## src/rtl/tanh_pkg.sv

```systemverilog
// rtl/tanh_pkg.sv - shared constants and types for the tanh coefficient streamer
// Purpose: coefficient width/depth defaults, Q1.15 series coefficient table and the
//          streamer FSM state encoding.
// Ports:   none (package).
package tanh_pkg;

  localparam int TANH_COEFF_W = 16;
  localparam int TANH_DEPTH   = 8;

  // Q1.15 two's complement series coefficients, index 0 first.
  localparam logic [TANH_COEFF_W-1:0] TANH_COEFF_TABLE [TANH_DEPTH] = '{
    16'h5555, 16'h6666, 16'h679E, 16'h67BD,
    16'h67C1, 16'h67C2, 16'h67C3, 16'h67C4
  };

  typedef enum logic [1:0] {
    ST_IDLE   = 2'd0,
    ST_STREAM = 2'd1,
    ST_DONE   = 2'd2
  } tanh_state_e;

endpackage

```

## src/rtl/tanh_coeff_rom.sv

```systemverilog
// rtl/tanh_coeff_rom.sv - registered coefficient table read with enable
// Purpose: DATA_W x DEPTH coefficient table. Q1.15 source entries are left-aligned into
//          DATA_W bits; addresses beyond the source table read as 0. The output register
//          only updates when en_i is high.
// Ports:   clk, rst_n (async, active low), en_i (load enable), addr_i (table index),
//          data_o (registered coefficient).
module tanh_coeff_rom
  import tanh_pkg::*;
#(
  parameter int DATA_W = TANH_COEFF_W,
  parameter int DEPTH  = TANH_DEPTH,
  parameter int ADDR_W = $clog2(DEPTH)
) (
  input  logic              clk,
  input  logic              rst_n,
  input  logic              en_i,
  input  logic [ADDR_W-1:0] addr_i,
  output logic [DATA_W-1:0] data_o
);

  logic [TANH_COEFF_W-1:0]        raw;
  logic [DATA_W+TANH_COEFF_W-1:0] wide;
  logic [DATA_W-1:0]              data_d, data_q;

  always_comb begin
    raw = '0;
    for (int i = 0; i < TANH_DEPTH; i++) begin
      if (i < DEPTH && int'(addr_i) == i) begin
        raw = TANH_COEFF_TABLE[i];
      end
    end
  end

  // Keep the top DATA_W bits of the Q1.15 word: wider words gain zero LSBs, narrower
  // words drop LSBs, so the fractional value is preserved either way.
  assign wide = {raw, {DATA_W{1'b0}}};

  always_comb begin
    data_d = data_q;
    if (en_i) begin
      data_d = wide[DATA_W+TANH_COEFF_W-1 -: DATA_W];
    end
  end

  always_ff @(posedge clk or negedge rst_n) begin
    if (!rst_n) begin
      data_q <= '0;
    end else begin
      data_q <= data_d;
    end
  end

  assign data_o = data_q;

endmodule

```

## src/rtl/tanh_coeff_streamer.sv

```systemverilog
// rtl/tanh_coeff_streamer.sv - streams N tanh series coefficients over valid/ready
// Purpose: on start, emits min(n_terms_i, DEPTH) coefficients in ascending or descending
//          index order, one per accepted handshake, then pulses done_o for one cycle.
// Ports:   clk, rst_n (async, active low); start_i/n_terms_i/descend_i (run request);
//          abort_i (cancel run); coeff_o/idx_o/last_o/valid_o with ready_i (output stream);
//          busy_o (run in progress), done_o (run completed pulse).
module tanh_coeff_streamer
  import tanh_pkg::*;
#(
  parameter int DATA_W  = TANH_COEFF_W,
  parameter int DEPTH   = TANH_DEPTH,
  localparam int ADDR_W = $clog2(DEPTH)
) (
  input  logic              clk,
  input  logic              rst_n,
  input  logic              start_i,
  input  logic [ADDR_W:0]   n_terms_i,
  input  logic              descend_i,
  input  logic              abort_i,
  output logic [DATA_W-1:0] coeff_o,
  output logic [ADDR_W-1:0] idx_o,
  output logic              last_o,
  output logic              valid_o,
  input  logic              ready_i,
  output logic              busy_o,
  output logic              done_o
);

  localparam logic [ADDR_W:0] DEPTH_CNT = (ADDR_W+1)'(DEPTH);

  tanh_state_e       state_q, state_d;
  logic [ADDR_W-1:0] idx_q, idx_d;
  logic [ADDR_W-1:0] cnt_q, cnt_d;     // terms still to emit after the current one
  logic              valid_q, valid_d;
  logic              last_q, last_d;
  logic              done_q, done_d;
  logic              desc_q, desc_d;

  logic              rom_en;
  logic [ADDR_W-1:0] rom_addr;
  logic [ADDR_W:0]   n_eff;
  logic [ADDR_W:0]   n_minus1;
  logic              handshake;

  assign n_eff     = (n_terms_i > DEPTH_CNT) ? DEPTH_CNT : n_terms_i;
  assign n_minus1  = n_eff - (ADDR_W+1)'(1);
  assign handshake = valid_q & ready_i;

  always_comb begin
    state_d  = state_q;
    idx_d    = idx_q;
    cnt_d    = cnt_q;
    valid_d  = valid_q;
    last_d   = last_q;
    done_d   = 1'b0;
    desc_d   = desc_q;
    rom_en   = 1'b0;
    rom_addr = idx_q;

    case (state_q)
      ST_IDLE: begin
        if (start_i && !abort_i) begin
          desc_d = descend_i;
          if (n_eff == '0) begin
            // Empty run: nothing to stream, report completion straight away.
            state_d = ST_DONE;
            done_d  = 1'b1;
          end else begin
            idx_d    = descend_i ? n_minus1[ADDR_W-1:0] : '0;
            rom_addr = idx_d;
            rom_en   = 1'b1;
            cnt_d    = n_minus1[ADDR_W-1:0];
            valid_d  = 1'b1;
            last_d   = (n_minus1 == '0);
            state_d  = ST_STREAM;
          end
        end
      end

      ST_STREAM: begin
        if (abort_i) begin
          // Abort wins over a same-cycle handshake: that term is treated as not taken.
          valid_d = 1'b0;
          last_d  = 1'b0;
          state_d = ST_IDLE;
        end else if (handshake) begin
          if (last_q) begin
            valid_d = 1'b0;
            last_d  = 1'b0;
            done_d  = 1'b1;
            state_d = ST_DONE;
          end else begin
            idx_d    = desc_q ? (idx_q - ADDR_W'(1)) : (idx_q + ADDR_W'(1));
            rom_addr = idx_d;
            rom_en   = 1'b1;
            cnt_d    = cnt_q - ADDR_W'(1);
            last_d   = (cnt_q == ADDR_W'(1));
          end
        end
      end

      ST_DONE: begin
        state_d = ST_IDLE;
      end

      default: begin
        state_d = ST_IDLE;
        valid_d = 1'b0;
        last_d  = 1'b0;
      end
    endcase
  end

  always_ff @(posedge clk or negedge rst_n) begin
    if (!rst_n) begin
      state_q <= ST_IDLE;
      idx_q   <= '0;
      cnt_q   <= '0;
      valid_q <= 1'b0;
      last_q  <= 1'b0;
      done_q  <= 1'b0;
      desc_q  <= 1'b0;
    end else begin
      state_q <= state_d;
      idx_q   <= idx_d;
      cnt_q   <= cnt_d;
      valid_q <= valid_d;
      last_q  <= last_d;
      done_q  <= done_d;
      desc_q  <= desc_d;
    end
  end

  tanh_coeff_rom #(
    .DATA_W (DATA_W),
    .DEPTH  (DEPTH),
    .ADDR_W (ADDR_W)
  ) u_rom (
    .clk    (clk),
    .rst_n  (rst_n),
    .en_i   (rom_en),
    .addr_i (rom_addr),
    .data_o (coeff_o)
  );

  assign idx_o   = idx_q;
  assign last_o  = last_q;
  assign valid_o = valid_q;
  assign done_o  = done_q;
  assign busy_o  = (state_q != ST_IDLE);

endmodule

```

## config.mk

```make
export PLATFORM = ihp-sg13g2
export DESIGN_NAME = tanh_coeff_streamer
export DESIGN_NICKNAME = d
export VERILOG_FILES = /design/src/rtl/tanh_pkg.sv /design/src/rtl/tanh_coeff_rom.sv /design/src/rtl/tanh_coeff_streamer.sv
export SDC_FILE = /design/constraint.sdc
export NUM_CORES = 1
export LEC_CHECK = 0
export BUFFER_PORTS_ARGS = -buffer_cell sg13g2_buf_2
export CAP_MARGIN = 20
export CORE_MARGIN = 18
export CORE_UTILIZATION = 54
export DETAILED_ROUTE_END_ITERATION = 6
export GPL_TIMING_DRIVEN = 0
export PLACE_DENSITY_LB_ADDON = 0.25
export SYNTH_ARGS = -nofsm -noshare
export SYNTH_HDL_FRONTEND = slang
export SYNTH_SLANG_ARGS = --single-unit
```

## constraint.sdc

```tcl
create_clock -name clk -period 1.8 [get_ports clk]
set_input_delay 0.54 -clock clk [delete_from_list [all_inputs] [get_ports clk]]
set_output_delay 0.54 -clock clk [all_outputs]
set_load 0.05 [all_outputs]
```

==> results of run 1 <==
[routing by layer]
layer,GRT usage,wire length (um)
Metal4,0.004091,206
Metal5,0,29
Metal2,0.1582,2355
Metal3,0.09761,2010
[synthesized netlist by cell type (4+ instances only)]
cell	instances
buf_1	5
nor3_1	10
a21oi_1	8
nor2_1	7
a22oi_1	7
inv_1	6
or2_1	4
mux2_1	4
nand2b_1	7
o21ai_1	13
nor3_2	6
dfrbpq_1	24
nand2_1	8
[cell type report]
type / instances / share of cell area
sequential: 24 / 0.4088
multi-input combinational: 105 / 0.3962
timing repair buffer: 39 / 0.1174
buffer: 9 / 0.03912
inverter: 8 / 0.01767
clock buffer: 5 / 0.01577
tie: 2 / 0.005047
[critical path, cell delays in order]
cell	delay, ns
buf_2	0.08
or2_1	0.18
nor3_2	0.20
a221oi_1	0.13
nand2b_1	0.13
buf_8	0.09
buf_1	0.14
nor3_1	0.14
a21o_1	0.10
[worst max-delay path by stage]
stage | from | slack (ns) | to | cells after the start
floorplan | n_terms_i[2] | 0.31 | u_rom.data_o[0] | 7
global route | state_q[1] | 0.03 | u_rom.data_o[3] | 11
finish | abort_i | 0.15 | u_rom.data_o[5] | 9
detailed placement | abort_i | -0.05 | u_rom.data_o[3] | 9
global placement | n_terms_i[3] | 0.02 | u_rom.data_o[2] | 7
CTS | state_q[1] | 0.17 | u_rom.data_o[5] | 11
[stage by stage]
stage | hold slack (ns) | TNS [ns]
2_1_floorplan | 0.2789 | 0
3_3_place_gp | 0.2775 | 0
3_5_place_dp | 0.2781 | -0.2036
4_1_cts | 0.2961 | 0
5_1_grt | 0.3149 | 0
6_report | 0.2931 | 0
[power groups by stage]
stage / clock network [mW] / logic (mW) / registers (mW)
2_1_floorplan: 0 / 0.530 / 1.33
3_3_place_gp: 0 / 1.01 / 1.10
3_5_place_dp: 0 / 1.04 / 1.11
4_1_cts: 0.163 / 1.04 / 1.10
5_1_grt: 0.181 / 1.12 / 1.12
6_report: 0.158 / 1.03 / 1.10
[state kept, by name, indices dropped and copies added, names as in the netlist]
name	count
idx_o	3
valid_o	1
done_o	1
cnt_q	3
desc_q	1
last_o	1
u_rom.data_o	12
state_q	2
[kinds of logic (layout without fill, tap and decap cells)]
group	count (synthesis)	count (layout)	share of synthesized area
xor gates and xnor gates	3	3	0.01752
and+or+nand+nor	66	66	0.2832
DFF	24	24	0.4730
other	1	2	0.002920
muxes	4	4	0.02920
AOI/OAI and AO/OA	32	32	0.1284
buffers and inverters	17	61	0.06570
==> summary.txt, run 1 <==
Timing
  – Max-fanout violation count: 0
  – Final setup fails: 0
  – Tcrit/Tclk final: 0.9189
  – Final worst path period need: 1.654 ns
  – Max-slew violation count: 0
  – Slew HR: 0.8784
  – RSZ-0062 raised after global routing: no
  – Fmax: 604.6 MHz
  – Worst Tran Pin Value: 0.3049 ns
  – Final hold vios: 0
  – Clock skew: 0.003434 ns
  – PnR worst setup slack: 0.1460 ns

Power and ir drop
  – Lkg Pwr: 104.8 nW
  – Sequential Power Share: 0.480
  – Sw Pwr: 868.2 uW
  – Tot Pwr: 2.286 mW
  – Pwr Density: 794.9 mW/mm^2
  – Clock share of power: 0.069
  – Sw Share: 0.3798
  – Peak VDD IR: 6.497 mV
  – Comb pwr share: 0.451
  – Internal Power: 1.418 mW

Die
  – Initial Utilization: 0.5756
  – CORE AREA: 0.004318 sq mm
  – Die Y-Extent: 103.8 um
  – Die W: 103.8 um
  – Top Ports: 33
  – Std cell rows: 17
  – Well Taps: 0
  – Die footprint: 0.01078 sq mm

Synthesis
  – Synth Warn #: 1
  – Area leader, netlist: dfrbpq_1
  – Syn Area/Cell: 16.91 sq um
  – Top cells by area, synth: dfrbpq_1 47%, o21ai_1 4.7%, nor3_2 3.9%
  – Post-Synthesis Cells: 147
  – Count of state elements after synthesis: 24
  – Share of the synthesized area in the top cell type: 0.4730
  – Mapped Area: 0.002486 sq mm
  – Post-synthesis sequential area ratio: 0.4730
  – Unique masters post-synth: 35
  – Ys flop type: dfrbpq_1

Layout
  – Post-route cell area: 0.002876 sq mm
  – Total of fill cells in the finished design: 230
  – Most frequent cells in the layout: 35 x buf_2, 24 x dfrbpq_1, 14 x buf_1
  – Antenna diodes: 0
  – Register area: 0.001176 sq mm
  – Nets@finish: 204
  – Most common cell after layout, fill and taps aside: buf_2
  – Post-layout util: 0.6660
  – Multi-input logic area: 0.001139 sq mm
  – Final Instance Count excl. Fillers: 192
  – Share of cells above drive strength 1: 0.3021
  – Synthesis-to-finish area growth: 15.69%

Setup path
  – Crit path DAT: 1.73 ns
  – Reg2reg end: u_rom.data_o[5]
  – CP Capture Type: register
  – Worst reg2reg path depth: 11
  – Worst setup path category: primary input to register
  – R2R setup slack: 0.17 ns
  – Worst setup SP type: primary input
  – CP required: 1.88 ns
  – Worst-path fanout max: 8
  – Worst r2r src: state_q[1]

Clock network
  – H-Tree Depth: 2
  – Clock latency at the later pin of the worst-skew pair: 0.19 ns
  – Total CTS buffers: 5
  – Post-CTS Resized: 0
  – CTS tree: built
  – CTS Root Buffer Type: buf_2
  – Clock Sinks: 24
  – Clk buf depth: 2
  – Post-CTS setup buffer count: 0
  – Clk slew on worst S/H paths: 0.06 ns
  – CTS Hold Buffers Added: 0

Drt
  – Remaining antenna violation count: 0
  – Post-DR vias/cell: 6.172
  – Drt pass-1 iters: 4
  – Routed wire length: 4.600 mm
  – WL/cell: 23.96 um
  – Starting DRT DRC Count: 109
  – Via count: 1185
  – DRC viols: 0

Worst hold path
  – Hold Path Origin: u_rom.data_o[1]
  – HP Class: register to register
  – WHS Path Cells: 2
  – Hold Path End: u_rom.data_o[1]

Global routing
  – Gr usage total: 0.06285
  – Vias in the first global route: 1207
  – Global route overflow: 0
  – Initial antenna violation count: 0
  – First-pass GRT wire length: 7.488 mm
  – Pin count of the biggest net entering global routing: 9

Placement
  – Port Buf Inserts: 30
  – Placed Cells: 187
  – Pre-CTS setup slack: -0.04744 ns
  – Final GP Congestion: 0.5036
  – DPL Wire Length: 3.660 mm
  – Area after DPL: 0.002830 sq mm

Run
  – Max_cap viols: 0

Run status
  – Run status: finished clean
No activity file was read; power rests on OpenSTA's default activity.
==> inputs of run 2 (changes only) <==
BUFFER_PORTS_ARGS = -buffer_cell sg13g2_buf_4   (was -buffer_cell sg13g2_buf_2)
==> run 2 against run 1 <==
Against the previous run:
- global-route usage up 0.17 points
- flip-flop and latch count unchanged
- first-iteration DRC count up 9.2%
- final cell count unchanged
- largest cell class unchanged
- critical endpoint is now u_rom.data_o[3]
- clock skew up 0.0032 ns
- routed wire length up 2.7%
- die area unchanged
- worst hold slack better by 0.0024 ns
==> summary.txt, run 2 (synthesis gave the netlist of run 1 again) <==
Layout
  – Post-route cell area: 0.003041 sq mm (+5.7%)
  – Synthesis-to-finish area growth: 22.34%
  – Register area: 0.001176 sq mm (unchanged)
  – Multi-input logic area: 0.001139 sq mm (unchanged)
  – Total of fill cells in the finished design: 214 (-7.0%)
  – Nets@finish: 204 (unchanged)
  – Post-layout util: 0.7042 (+0.03824)
  – Number of flip-flops in the largest register: 12 (unchanged)
  – Antenna diodes: 0 (unchanged)
  – Share of cells above drive strength 1: 0.3073 (+0.005208)
  – Most frequent cells in the layout: 32 x buf_4, 24 x dfrbpq_1, 13 x o21ai_1, 13 x buf_1, 10 x nor3_1
  – Most common cell after layout, fill and taps aside: buf_4

Drt
  – Starting DRT DRC Count: 119 (+9.2%)
  – Routed wire length: 4.726 mm (+2.7%)
  – Drt pass-1 iters: 4 (unchanged)
  – Remaining antenna violation count: 0 (unchanged)
  – WL/cell: 24.61 um (+2.7%)
  – Via count: 1199 (+1.2%)
  – Post-DR vias/cell: 6.245 (+1.2%)
  – DRC viols: 0 (unchanged)

Timing
  – Final setup fails: 0 (unchanged)
  – Slew HR: 0.8810 (+0.002571)
  – Tcrit/Tclk final: 0.9255 (+0.006612)
  – Worst Tran Pin Value: 0.2984 ns (-0.006447 ns)
  – Max-fanout violation count: 0 (unchanged)
  – Fmax: 600.3 MHz (-0.71%)
  – Worst hold slack: 0.2955 ns (+0.002377 ns)
  – Max-slew violation count: 0 (unchanged)
  – Clock skew: 0.006635 ns (+0.003201 ns)
  – Final worst path period need: 1.666 ns (+0.01190 ns)
  – Setup TNS: 0 ns (unchanged)
  – PnR worst setup slack: 0.1341 ns (-0.01190 ns)
  – RSZ-0062 raised after global routing: no
  – Final hold vios: 0 (unchanged)

Global routing
  – First-pass GRT wire length: 7.682 mm (+2.6%)
  – Pin count of the biggest net entering global routing: 9 (unchanged)
  – Vias in the first global route: 1263 (+4.6%)
  – Gr usage total: 0.06460 (+0.001749)
  – Global route overflow: 0 (unchanged)
  – Initial antenna violation count: 0 (unchanged)

Die
  – Top Ports: 33 (unchanged)
  – CORE AREA: 0.004318 sq mm (unchanged)
  – Die footprint: 0.01078 sq mm (unchanged)
  – Well Taps: 0 (unchanged)
  – Initial Utilization: 0.5756 (unchanged)
  – Die W: 103.8 um (unchanged)
  – Die Y-Extent: 103.8 um (unchanged)
  – Std cell rows: 17 (unchanged)

Clock network
  – CTS Root Buffer Type: buf_2
  – Clock latency at the later pin of the worst-skew pair: 0.20 ns (about the same)
  – Post-CTS setup buffer count: 0 (unchanged)
  – Clock Sinks: 24 (unchanged)
  – H-Tree Depth: 2 (unchanged)
  – CTS tree: built
  – Clk slew on worst S/H paths: 0.07 ns (about the same)
  – Total CTS buffers: 5 (unchanged)
  – Clk buf depth: 2 (unchanged)

Placement
  – Pre-CTS setup slack: -0.04101 ns (+0.006426 ns)
  – Area after DPL: 0.002994 sq mm (+5.8%)
  – Final GP Congestion: 0.4966 (-1.4%)
  – DPL Wire Length: 3.808 mm (+4.0%)
  – Port Buf Inserts: 30 (unchanged)

Run
  – Max_cap viols: 0 (unchanged)

Power and ir drop
  – Peak VDD IR: 6.302 mV (-3.0%)
  – Pwr Density: 784.8 mW/mm^2 (-1.3%)
  – Lkg Pwr: 99.97 nW (-4.6%)

Setup path
  – CP required: 1.88 ns (about the same)
  – Worst reg2reg path depth: 11 (unchanged)
  – Worst-path fanout max: 8 (unchanged)
  – Crit path DAT: 1.75 ns (+0.02 ns)
  – Worst setup path category: register to register
  – Worst setup SP type: register
  – CP Capture Type: register

Run status
  – Run status: finished clean

Worst hold path
  – HP Class: register to register
  – WHS Path Cells: 2 (unchanged)
-- run 2: cell types whose count changed in the layout (fill, tap and decap cells not counted) --
cell / delta
buf_1: -1
buf_2: -29
buf_4: +30
-- run 2: routing by layer --
metal   track usage  wire length (um)
Metal2       0.1636              2459
Metal3       0.1027              2140
Metal4            0               126
Metal5            0                 0
-- run 2: per-stage QoR --
| stage | total power, mW | std cells |
|---|---|---|
| after floorplan | 1.864 | 148 |
| after global placement | 2.189 | 178 |
| after detailed placement | 2.238 | 187 |
| after CTS | 2.395 | 192 |
| after global routing | 2.516 | 192 |
| final | 2.386 | 192 |
-- run 2: final timing paths --
check                                startpoint                to  slack [ns]
worst max-delay path                 state_q[1]   u_rom.data_o[3]        0.13
worst min-delay path            u_rom.data_o[1]   u_rom.data_o[1]        0.30
worst max register to register       state_q[1]   u_rom.data_o[3]        0.13
worst min register to register  u_rom.data_o[1]   u_rom.data_o[1]        0.30
max in group asynchronous                 rst_n  u_rom.data_o[12]        0.88
min in group asynchronous                 rst_n  u_rom.data_o[13]        0.77
-- run 2: what timing repair did --
item                                   in CTS  in global routing
hold buffers                                0                  0
endpoints found under the hold margin       0                  0
gates resized for setup                     0                  1
setup endpoints to repair                   0                  1
-- run 2: report_power, final --
part / switching, mW / internal, mW / total, mW
Clock: 0.104 / 0.0557 / 0.160
Sequential: 0.114 / 0.990 / 1.10
Combinational: 0.673 / 0.449 / 1.12
Total: 0.891 / 1.49 / 2.39
-- run 2: layout make-up --
cell class,instances,area share
Tie cell,2,0.004773
Buffer,9,0.03699
Timing Repair Buffer,39,0.1653
Sequential cell,24,0.3866
Inverter,8,0.01671
Clock buffer,5,0.01492
Multi-Input combinational cell,105,0.3747
-- run 2: worst max-delay path, cell delays in order (launching register included) --
cell and delay (ns):
dfrbpq_1 0.20, buf_8 0.08, buf_1 0.14, or2_1 0.14, buf_4 0.09, nor2_1 0.14
a221oi_1 0.12, nand2b_1 0.14, buf_8 0.09, buf_1 0.15, nor3_2 0.15, a21o_1 0.10
==> inputs of run 3 (changes only) <==
CORE_ASPECT_RATIO = 0.9   (was default)
==> run 3 against run 2 <==
Against the previous run:
- utilization up 0.78 points
- register-to-register slack better by 0.05 ns
- final cell count shrank 0.52%
- maximum frequency up 1.9%
- clock-buffer cell count did not move
- power rose by 2.6%
- clock skew down 0.00077 ns
- clock power is 37% higher
- routed wire length is 3.7% higher
- largest power group unchanged
- highest routed layer is now Metal5
==> summary.txt, run 3 (synthesis gave the netlist of run 1 again) <==
Run status
  – Run status: finished clean

Power and ir drop
  – Internal Power: 1.544 mW (+3.3%)
  – Clock share of power: 0.089 (+0.022)
  – Sequential Power Share: 0.454 (-0.008)
  – Tot Pwr: 2.448 mW (+2.6%)
  – Lkg Pwr: 96.22 nW (-3.8%)
  – Sw Share: 0.3693 (-0.004201)
  – Pwr Density: 800.3 mW/mm^2 (+2.0%)
  – Peak VDD IR: 9.196 mV (+46%)
  – Sw Pwr: 904.3 uW (+1.4%)
  – Comb pwr share: 0.457 (-0.013)

Setup path
  – Worst-path cell chain: buf_4 > or2_1 > nor3_2 > a221oi_1 > nand2b_1 > buf_8 > buf_1 > nor3_2 > a21o_1
  – Cell mode on critical path: nor3_2
  – Crit path depth: 9 (-2)
  – CP max-delay cell: nor3_2
  – Worst-path fanout max: 8 (unchanged)
  – Worst reg2reg path depth: 11 (unchanged)
  – CP endpoint: u_rom.data_o[3]
  – CP max stage delay: 0.19 ns (about the same)
  – Reg2reg end: u_rom.data_o[3]
  – Worst r2r src: state_q[1]
  – CP required: 1.87 ns (about the same)
  – CP Buf/Inv Count: 3 (-2)
  – Crit path DAT: 1.71 ns (-0.04 ns)
  – Worst setup path category: primary input to register
  – Worst setup SP type: primary input
  – R2R setup slack: 0.18 ns (+0.05 ns)
  – Family with the most delay on the worst path: simple AND/OR/NAND/NOR gates
  – CP Capture Type: register
  – Setup crit start: abort_i

Clock network
  – Clock Sinks: 24 (unchanged)
  – Clock latency at the later pin of the worst-skew pair: 0.19 ns (about the same)
  – Clk buf depth: 2 (unchanged)
  – CTS Hold Buffers Added: 0 (unchanged)
  – H-Tree Depth: 2 (unchanged)
  – Post-CTS Resized: 0 (unchanged)
  – CTS tree: built
  – Total CTS buffers: 5 (unchanged)
  – Post-CTS setup buffer count: 0 (unchanged)
  – CTS Root Buffer Type: buf_4
  – Clk slew on worst S/H paths: 0.04 ns (-0.03 ns)

Timing
  – Max-fanout violation count: 0 (unchanged)
  – RSZ-0062 raised after global routing: no
  – Worst hold slack: 0.2955 ns (+0.00003900 ns)
  – PnR worst setup slack: 0.1646 ns (+0.03051 ns)
  – Max-slew violation count: 0 (unchanged)
  – Clock skew: 0.005865 ns (-0.0007703 ns)
  – Tcrit/Tclk final: 0.9086 (-0.01695)
  – Slew HR: 0.8795 (-0.001520)
  – Setup TNS: 0 ns (unchanged)
  – Worst Tran Pin Value: 0.3022 ns (+0.003812 ns)
  – Final hold vios: 0 (unchanged)
  – Fmax: 611.5 MHz (+1.9%)
  – Final worst path period need: 1.635 ns (-0.03051 ns)
  – Final setup fails: 0 (unchanged)

Die
  – CORE AREA: 0.004297 sq mm (-0.50%)
  – Initial Utilization: 0.5785 (+0.002917)
  – Well Taps: 0 (unchanged)
  – Die footprint: 0.01079 sq mm (about the same)
  – Die Y-Extent: 100.4 um (-3.4%)
  – Die W: 107.5 um (+3.5%)
  – Top Ports: 33 (unchanged)
  – Std cell rows: 16 (-1)

Drt
  – Metal4 Wirelength: 298 um (+140%)
  – WL/cell: 25.66 um (+4.2%)
  – Wl on Metal2: 2.522 mm (+2.6%)
  – Via count: 1233 (+2.8%)
  – Post-DR vias/cell: 6.455 (+3.4%)
  – Remaining antenna violation count: 0 (unchanged)
  – DRC viols: 0 (unchanged)
  – Metal3 wire len: 2.069 mm (-3.3%)
  – Drt pass-1 iters: 4 (unchanged)
  – Starting DRT DRC Count: 103 (-13%)
  – Routed wire length: 4.901 mm (+3.7%)

Layout
  – Share of cells above drive strength 1: 0.3037 (-0.003627)
  – Total of fill cells in the finished design: 211 (-1.4%)
  – Number of flip-flops in the largest register: 12 (unchanged)
  – Post-route cell area: 0.003059 sq mm (+0.60%)
  – Antenna diodes: 0 (unchanged)
  – Final Instance Count excl. Fillers: 191 (-0.52%)
  – Most frequent cells in the layout: 37 x buf_4, 24 x dfrbpq_1, 13 x o21ai_1, 13 x buf_1, 10 x nor3_1
  – Nets@finish: 203 (-0.49%)
  – Post-layout util: 0.7120 (+0.007791)
  – Most common cell after layout, fill and taps aside: buf_4
  – Synthesis-to-finish area growth: 23.07%

Placement
  – Port Buf Inserts: 30 (unchanged)
  – Final GP Congestion: 0.5001 (+0.70%)
  – Pre-CTS setup slack: -0.02562 ns (+0.01539 ns)
  – Placed Cells: 186 (-0.53%)
  – DPL Wire Length: 3.959 mm (+4.0%)
  – Area after DPL: 0.002987 sq mm (-0.24%)

Global routing
  – Vias in the first global route: 1289 (+2.1%)
  – Gr usage total: 0.07078 (+0.006176)
  – Pin count of the biggest net entering global routing: 9 (unchanged)
  – First-pass GRT wire length: 8.179 mm (+6.5%)
  – Initial antenna violation count: 0 (unchanged)
  – Global route overflow: 0 (unchanged)

Run
  – Max_cap viols: 0 (unchanged)

Worst hold path
  – HP Class: register to register
  – Hold Path Origin: u_rom.data_o[1]
run 3: power by group through the flow:
stage          logic (mW)  clock network (mW)  registers (mW)
2_1_floorplan       0.530                   0            1.33
3_3_place_gp         1.08                   0            1.11
3_5_place_dp         1.12                   0            1.12
4_1_cts              1.13               0.222            1.11
5_1_grt              1.22               0.238            1.13
6_report             1.12               0.219            1.11
run 3: worst min path at each step:
| stage | endpoint | cells past startpoint |
|---|---|---|
| 2_1_floorplan | cnt_q[0] | 2 |
| 3_3_place_gp | u_rom.data_o[1] | 2 |
| 3_5_place_dp | u_rom.data_o[1] | 2 |
| 4_1_cts | u_rom.data_o[1] | 2 |
| 5_1_grt | u_rom.data_o[10] | 1 |
| 6_report | u_rom.data_o[1] | 2 |
run 3: cell type report:
cell class	count	area [sq um]	area share
plain buffers	9	112.5	0.03677
repair buffers	38	493.5	0.1613
flip-flops and latches	24	1176	0.3843
tie cells	2	14.52	0.004745
multi-input cells	105	1139	0.3725
clock buffers	5	72.58	0.02372
inverters	8	50.80	0.01661
run 3: metal layers:
metal | part of all wire | global-route usage | vias to the layer above
Metal1 | - | - | 619
Metal2 | 0.51 | 0.1833 | 553
Metal3 | 0.42 | 0.1063 | 59
Metal4 | 0.061 | 0.003675 | 2
Metal5 | 0.0022 | 0 | -
run 3: tightest hold or removal path, cell delays in order (launching register included):
cell	delay [ns]
dfrbpq_1	0.19
nand2_1	0.04
o21ai_1	0.04
